**src/rtl/regfile_mp.sv**
```systemverilog
// Multi-port general register file: NRD combinational read ports with bypass from two
// write ports, optional hardwired zero entry, commit trace and a one-entry-per-cycle clear sweep.
module regfile_mp #(
    parameter int DATA_W   = 32,
    parameter int ADDR_W   = 5,
    parameter int NRD      = 2,
    parameter int ZERO_REG = 1
) (
    input  logic                  clk,
    input  logic                  reset,
    input  logic [NRD*ADDR_W-1:0] ra,
    output logic [NRD*DATA_W-1:0] rd,
    input  logic                  we0,
    input  logic [ADDR_W-1:0]     wa0,
    input  logic [DATA_W-1:0]     wd0,
    input  logic                  we1,
    input  logic [ADDR_W-1:0]     wa1,
    input  logic [DATA_W-1:0]     wd1,
    input  logic                  clr_start,
    output logic                  clr_busy,
    output logic                  clr_done,
    output logic [1:0]            trace_we,
    output logic [2*ADDR_W-1:0]   trace_addr,
    output logic [2*DATA_W-1:0]   trace_data
);

    localparam int DEPTH = 2 ** ADDR_W;
    localparam logic [ADDR_W-1:0] LAST_ADDR = {ADDR_W{1'b1}};
    localparam logic [ADDR_W-1:0] ZERO_ADDR = {ADDR_W{1'b0}};
    localparam logic [ADDR_W-1:0] PTR_ONE   = {{(ADDR_W-1){1'b0}}, 1'b1};
    localparam bit HAS_ZERO = (ZERO_REG != 0);

    typedef enum logic [1:0] {
        ST_IDLE  = 2'd0,
        ST_CLEAR = 2'd1,
        ST_DONE  = 2'd2
    } state_t;

    state_t              state_r;
    state_t              state_n;
    logic [ADDR_W-1:0]   ptr_r;
    logic [ADDR_W-1:0]   ptr_n;
    logic                eff0_s;
    logic                eff1_s;
    logic                sweep_s;
    logic                clr_busy_r;
    logic                clr_done_r;
    logic [1:0]          trace_we_r;
    logic [2*ADDR_W-1:0] trace_addr_r;
    logic [2*DATA_W-1:0] trace_data_r;
    logic [DATA_W-1:0]   mem_s [DEPTH];

    assign sweep_s = (state_r == ST_CLEAR);

    // Write-effective qualification: ports are dead during the sweep and for the zero entry
    always_comb begin
        eff0_s = 1'b0;
        eff1_s = 1'b0;
        if (!sweep_s) begin
            eff0_s = we0 && !(HAS_ZERO && (wa0 == ZERO_ADDR));
            eff1_s = we1 && !(HAS_ZERO && (wa1 == ZERO_ADDR));
        end else begin
            eff0_s = 1'b0;
            eff1_s = 1'b0;
        end
    end

    // Sweep FSM next-state and pointer logic
    always_comb begin
        state_n = state_r;
        ptr_n   = ptr_r;
        case (state_r)
            ST_IDLE: begin
                if (clr_start) begin
                    state_n = ST_CLEAR;
                    ptr_n   = ZERO_ADDR;
                end else begin
                    state_n = ST_IDLE;
                end
            end
            ST_CLEAR: begin
                // ptr wraps to 0 on the same edge that leaves CLEAR
                ptr_n = ptr_r + PTR_ONE;
                if (ptr_r == LAST_ADDR) begin
                    state_n = ST_DONE;
                end else begin
                    state_n = ST_CLEAR;
                end
            end
            ST_DONE: begin
                state_n = ST_IDLE;
            end
            default: begin
                state_n = ST_IDLE;
                ptr_n   = ZERO_ADDR;
            end
        endcase
    end

    // FSM state, pointer and registered status flags
    always_ff @(posedge clk) begin
        if (reset) begin
            state_r    <= ST_IDLE;
            ptr_r      <= ZERO_ADDR;
            clr_busy_r <= 1'b0;
            clr_done_r <= 1'b0;
        end else begin
            state_r    <= state_n;
            ptr_r      <= ptr_n;
            clr_busy_r <= (state_n == ST_CLEAR);
            clr_done_r <= (state_n == ST_DONE);
        end
    end

    // One register per entry; port 1 has priority over port 0 on an address collision
    for (genvar i = 0; i < DEPTH; i++) begin : g_ent
        localparam logic [ADDR_W-1:0] IDX = ADDR_W'(i);
        logic [DATA_W-1:0] ent_r;

        // Entry update: reset, sweep clear, then port writes
        always_ff @(posedge clk) begin
            if (reset) begin
                ent_r <= {DATA_W{1'b0}};
            end else if (sweep_s && (ptr_r == IDX)) begin
                ent_r <= {DATA_W{1'b0}};
            end else if (eff1_s && (wa1 == IDX)) begin
                ent_r <= wd1;
            end else if (eff0_s && (wa0 == IDX)) begin
                ent_r <= wd0;
            end
        end

        assign mem_s[i] = ent_r;
    end

    for (genvar k = 0; k < NRD; k++) begin : g_rd
        logic [ADDR_W-1:0] ra_k_s;
        logic [DATA_W-1:0] rd_k_s;

        assign ra_k_s = ra[k*ADDR_W +: ADDR_W];

        // Read mux with write-through bypass
        always_comb begin
            rd_k_s = {DATA_W{1'b0}};
            if (HAS_ZERO && (ra_k_s == ZERO_ADDR)) begin
                rd_k_s = {DATA_W{1'b0}};
            end else if (eff1_s && (wa1 == ra_k_s)) begin
                rd_k_s = wd1;
            end else if (eff0_s && (wa0 == ra_k_s)) begin
                rd_k_s = wd0;
            end else begin
                rd_k_s = mem_s[ra_k_s];
            end
        end

        assign rd[k*DATA_W +: DATA_W] = rd_k_s;
    end

    // Commit trace: non-committed slots report zero address and data
    always_ff @(posedge clk) begin
        if (reset) begin
            trace_we_r   <= 2'b00;
            trace_addr_r <= {(2*ADDR_W){1'b0}};
            trace_data_r <= {(2*DATA_W){1'b0}};
        end else begin
            trace_we_r   <= {eff1_s, eff0_s};
            trace_addr_r <= {(eff1_s ? wa1 : ZERO_ADDR), (eff0_s ? wa0 : ZERO_ADDR)};
            trace_data_r <= {(eff1_s ? wd1 : {DATA_W{1'b0}}), (eff0_s ? wd0 : {DATA_W{1'b0}})};
        end
    end

    assign clr_busy   = clr_busy_r;
    assign clr_done   = clr_done_r;
    assign trace_we   = trace_we_r;
    assign trace_addr = trace_addr_r;
    assign trace_data = trace_data_r;

endmodule

```
**config.mk**
```make
export PLATFORM = ihp-sg13g2
export DESIGN_NAME = regfile_mp
export DESIGN_NICKNAME = d
export VERILOG_FILES = /design/src/rtl/regfile_mp.sv
export SDC_FILE = /design/constraint.sdc
export NUM_CORES = 2
export LEC_CHECK = 0
export BUFFER_PORTS_ARGS = -buffer_cell sg13g2_buf_2
export CORE_MARGIN = 18
export CORE_UTILIZATION = 25
export CTS_CLUSTER_DIAMETER = 50
export DETAILED_ROUTE_END_ITERATION = 16
export SLEW_MARGIN = 20
export SYNTH_ARGS = -nofsm -noshare
export SYNTH_HDL_FRONTEND = slang
export SYNTH_SLANG_ARGS = --single-unit
```
**constraint.sdc**
```tcl
create_clock -name clk -period 2.02 [get_ports clk]
set_input_delay 0.101 -clock clk [delete_from_list [all_inputs] [get_ports clk]]
set_output_delay 0.101 -clock clk [all_outputs]
set_load 0.01 [all_outputs]
```
# Word-level counts from Yosys, hierarchy flattened
# Index checks and enable logic that the tools add are counted.
[word_totals]
elab_cells = 411
reg_bits = 1109
output_inout_bits = 142
[classes]
magnitude_cmp = 2
n_eq_ne = 102
mux = 83
bitwise_logic = 5
reduce_logical = 177
addsub = 1
[ops]
columns = ["cell", "count"]
rows = [
  ["$mux 32", 74],
  ["$bmux 32 s5", 2],
  ["$eq 5x5->1 const B", 48],
  ["$eq 5x4->1 const B", 24],
  ["$logic_and 1x1->1", 102],
  ["$reduce_or 2->1", 34],
  ["$reduce_bool 2->1", 32],
  ["$eq 5x3->1 const B", 12],
  ["$eq 5x2->1 const B", 6],
  ["$logic_not 5->1", 5],
  ["$eq 5x5->1", 4],
  ["$eq 5x1->1 const B", 3],
  ["$pmux 5 s3", 1],
  ["$ge 6x6->1 const B", 2],
  ["$not 5->6", 2],
  ["$add 5x1->5 const B", 1],
  ["$mux 5", 1],
  ["$eq 2x1->1 const B", 2],
  ["$eq 2x2->1 const B", 2],
  ["$pmux 2 s2", 1],
  ["$mux 1", 3],
  ["$not 1->1", 3],
  ["$logic_not 1->1", 2],
  ["$logic_not 2->1", 1],
  ["3 further kinds", 3],
]

# Depth between registers and ports, before layout
[logic_depth]
ltp_word = 8
mapped_depth = 13
depth_no_buf = 6

# Least setup slack after synthesis
# OpenSTA, ideal clock, no wires.
[synth_timing]
path_type = "register to register"
from = "register state_r[0]"
to = "register g_ent[28].ent_r[21]"
path_buffers = 5
stages_incl_launch_ff = 12
arrival_time_ns = 1.286
setup_slack_ns = 0.612
setup_time_ns = 0.122
required_ns = 1.898
cell_sequence = "dfrbpq_1 buf_16 nor2b_2 buf_8 or4_1 buf_4 nor2_1 buf_8 buf_4 mux2_1 nor2_1 nor3_1"
[synth_between]
elab_chain_cells = 4
[synth_rtl]
columns = ["element", "line_no", "rtl"]
rows = [
  ["from (decl)", "39", "state_t state_r;"],
  ["from (signal assigned)", "108", "state_r <= state_n;"],
  ["$eq 2x1->1 (*)", "53", "assign sweep_s = (state_r == ST_CLEAR);"],
  ["$mux 1", "59", "if (!sweep_s) begin"],
  ["$logic_and 1x1->1, on equally long branches", "126, 128", ""],
  ["$mux 32 or $reduce_bool 2->1 (tied branches)", "-", ""],
  ["to (signal assigned)", "125", "ent_r <= {DATA_W{1'b0}};"],
  ["to (signal assigned)", "127", "ent_r <= wd1;"],
  ["to (signal assigned)", "129", "ent_r <= wd0;"],
  ["to (decl)", "118", "logic [DATA_W-1:0] ent_r;"],
]
# Every way passes the cells marked *; elsewhere a longest branch is shown, timed or not.
# A chain may end at the register's enable or synchronous reset.

# Final worst setup path
[layout_timing]
from = "input port ra[6]"
to = "output port rd[34]"
[layout_between]
elab_chain_cells = 7
[layout_rtl]
columns = ["element", "line_no", "rtl"]
rows = [
  ["from (decl)", "11", "input logic [NRD*ADDR_W-1:0] ra,"],
  ["$not 5->6 (not written as such)", "152", "rd_k_s = mem_s[ra_k_s];"],
  ["$bmux 32 s5", "152", ""],
  ["$mux 32 (not written as such) (2 in a row)", "152", ""],
  ["$mux 32", "149", "end else if (eff0_s && (wa0 == ra_k_s)) begin"],
  ["$mux 32", "147", "end else if (eff1_s && (wa1 == ra_k_s)) begin"],
  ["$mux 32 (*)", "145", "if (HAS_ZERO && (ra_k_s == ZERO_ADDR)) begin"],
  ["to (decl)", "12", "output logic [NRD*DATA_W-1:0] rd,"],
]
# Every way passes the cells marked *; elsewhere a longest branch is shown, timed or not. The select of a mux whose other input is x is not followed.

==> out/qor.yml <==
max_stage_delay_ns: 0.35
crit_path_start: "ra[6]"
drv_fanout: 1
grt_pass1_wl_um: 587000
status: "finished, violations left"
insertion_delay_ns: 0.44
ir_drop_v: 0.01193
grt_start_max_net_pins: 17
yosysWarnings: 1
grtUsageTotal_pct: 8.410
max_slew_margin_pct: 81.86
drive_gt1_share_pct: 16.07
ys_types: 40
maxCapViolCount: 0
ant_nets: 0
fillers: 36830
dp_cells: 10040
cts_buffers: 231
p_total_mw: 64.34
crit_path_top_delay_cell: "nor3_1"
initial_core_util_pct: 25.07
initialDrtViolationCount: 5591
r2r_slack_ns: 0.05
worst_ep_arrival_time_ns: 2.11
via_count: 67970
hold_class: "primary input to flop"
max_freq_mhz: 451.5
timing.rr.end: "g_ent[9].ent_r[10]"
worstReg2RegStart: "state_r[1]"
dpl.hpwl_um: 352500
period_share_pct: 109.7
cts_sinks: 1075
die_h_um: 789.7
io_pins: 231
area_delta_synth_final_pct: 20.52
place_congestion: 0.5721
endpoint: "rd[34]"
final_area_mm2: 0.1712
ys_seq_area_share_pct: 37.08
post_synth.cell_area_avg_um2: 17.73
setup_tns_ns: -3.423
mostFrequentLayoutCells: "2,150 x nor2_1, 1,077 x mux2_1, 1,075 x tiehi, 1,070 x dfrbpq_1, 1,059 x buf_1"
reg2reg_depth: 9
core_mm2: 0.5665
ys_ff_latch: 1075
critPathLaunchType: "primary input"
hold_violations: 0
syn_inst: 8009
skew_ns: 0.01250
grt_overflow: 0
slew_violations: 0
row_count: 199
cts_buffer_depth: 4
drc_errors: 0
dieArea_mm2: 0.6236
critPathCaptureType: "output port"
place_area_mm2: 0.1546
final_common_cell: "nor2_1"
layout.nets: 10450
final_util_pct: 30.21
worst-path-stages: 13
worstPathRequired_ns: 1.92
fin_ws_ns: -0.1950
portBuffers: 230
path_cells: "buf_2 > buf_1 > buf_2 > nor2_1 > nand2b_2 > nor3_1 > nor3_2 > buf_8 > buf_8 > o21ai_1 > buf_2 > nand3_1 > buf_2"
antenna_found_initial: 20
cts_tree: "done"
firstDrtPassIters: 5
p_leak_nw: 25820
setup_violations: 46
instances_no_fill: 10500
worstMarginPinSlew_ns: 0.4549
first_global_vias: 65630
cpLargestDelayFamily: "simple AND/OR/NAND/NOR gates"
min_period_ns: 2.215
htree_levels: 5
path_max_fanout: 8
worst-path-buf-inv: 7
clock-root-buffer: "buf_16"
drt-vias-per-instance: 6.472
post_drt_wl_per_cell_um: 40.35
failed_checks: "max-fanout violations, negative setup slack"
synth_area_mm2: 0.1420
clk_pin_slew_worst_paths_ns: 0.02
cp_common_cell: "buf_2"
totalWireLength_um: 423800
synth_ff_type: "dfrbpq_1"
die_x_um: 789.7
rsz0062_at_grt: "true"
critPathKind: "primary input to output port"
power_density_mw_per_mm2: 375.9
n_tap_cell: 0
-- power by group --
part	switching [mW]	internal [mW]
sequential	0.225	29.4
clock	8.63	19.8
combinational	3.37	2.91
total	12.2	52.1
-- worst reg2reg max path, stage by stage (launching register included) --
cell,delay [ns]
dfrbpq_2,0.20
buf_1,0.13
nor2b_2,0.10
buf_2,0.14
nor4_2,0.25
buf_2,0.21
buf_1,0.20
a221oi_1,0.13
nor3_1,0.10
dlygate4sd3_1,0.39
-- per-stage QoR --
stage | hold slack, ns | worst slack, ns
6_report | 0.09367 | -0.1950
5_1_grt | 0.01012 | -0.3858
4_1_cts | 0.001057 | -0.3091
3_5_place_dp | 0.3146 | -0.7709
3_3_place_gp | 0.3118 | -0.7663
2_1_floorplan | 0.2020 | 0.6123
-- cell families (layout without fill, tap and decap cells) --
family | after synthesis | in the layout | synth area share (%)
and+or+nand+nor | 3779 | 3779 | 22.52
buffers and inverters | 1136 | 2552 | 11.32
muxes | 1491 | 1491 | 24.87
xor gates and xnor gates | 21 | 21 | 0.2146
other | 1 | 1078 | 0.005110
DFF | 1075 | 1075 | 37.08
AOI/OAI and AO/OA | 506 | 506 | 3.988
-- final cells by class --
class	instances	area (µm²)	share of cell area [%]
flip-flops and latches	1075	52670	30.77
clock buffers	288	12390	7.238
clock inverters	79	595.1	0.3477
tie cells	1075	7802	4.558
repair buffers	2145	23550	13.76
inverters	40	228.6	0.1336
diodes	3	16.33	0.009541
multi-input cells	5797	73900	43.18
-- cell usage after synthesis (6+ instances only) --
master	instances	share of area, %
buf_8	288	4.8
nand3_1	49	0.31
nor2_1	2153	11
nor4_1	66	0.51
nor2b_2	10	0.089
nand2_1	76	0.39
a21o_1	51	0.46
buf_2	189	1.2
nor3_2	175	2.0
nand2_2	6	0.046
nand2b_1	67	0.43
buf_1	294	1.5
a221oi_1	137	1.4
or4_1	6	0.061
dfrbpq_1	1075	37
nand3b_1	7	0.063
nand4_1	19	0.15
a22oi_1	77	0.59
buf_4	309	3.2
buf_16	16	0.51
nor4_2	7	0.11
o21ai_1	171	1.1
xor2_1	18	0.18
and3_1	7	0.063
or2_1	35	0.22
and2_1	101	0.65
nor2b_1	52	0.33
nor3_1	908	5.8
nor2_2	19	0.15
mux4_1	414	11
or3_1	11	0.098
a21oi_1	69	0.44
inv_1	37	0.14
mux2_1	1077	14
-- repair_timing --
action                                  4_1_cts  5_1_grt
resized for setup                           193      104
endpoints found under the hold margin       106        8
pin swaps                                    52       49
hold buffers                                 43        6
endpoints found under the setup margin       66      324
setup buffers                                37       39
-- layer usage --
metal / part of all wire, % / wire length (µm) / vias up / track usage (%)
Metal5: 0.40 / 1700 / - / 0.07292
Metal4: 8.2 / 34550 / 96 / 0.9988
Metal3: 43 / 180800 / 3197 / 13.17
Metal2: 49 / 206700 / 31610 / 20.09
Metal1: - / - / 33070 / -
-- flip-flops by register name (all words and copies together) (netlist names) --
register	cells
g_ent.ent_r	992
ptr_r	5
state_r	2
trace_addr	10
trace_data	64
trace_we	2
-- worst min path at each step --
stage | start | endpoint | slack (ns) | depth (start not counted)
6_report | wd0[27] | g_ent[10].ent_r[27] | 0.09 | 4
5_1_grt | wd0[27] | g_ent[10].ent_r[27] | 0.01 | 4
4_1_cts | wd1[8] | g_ent[28].ent_r[8] | 0.001 | 4
3_5_place_dp | g_ent[28].ent_r[15] | g_ent[28].ent_r[15] | 0.31 | 2
3_3_place_gp | g_ent[16].ent_r[24] | g_ent[16].ent_r[24] | 0.31 | 2
2_1_floorplan | we0 | trace_addr[0] | 0.20 | 2
Note: power is estimated with default switching activity, not from simulation.
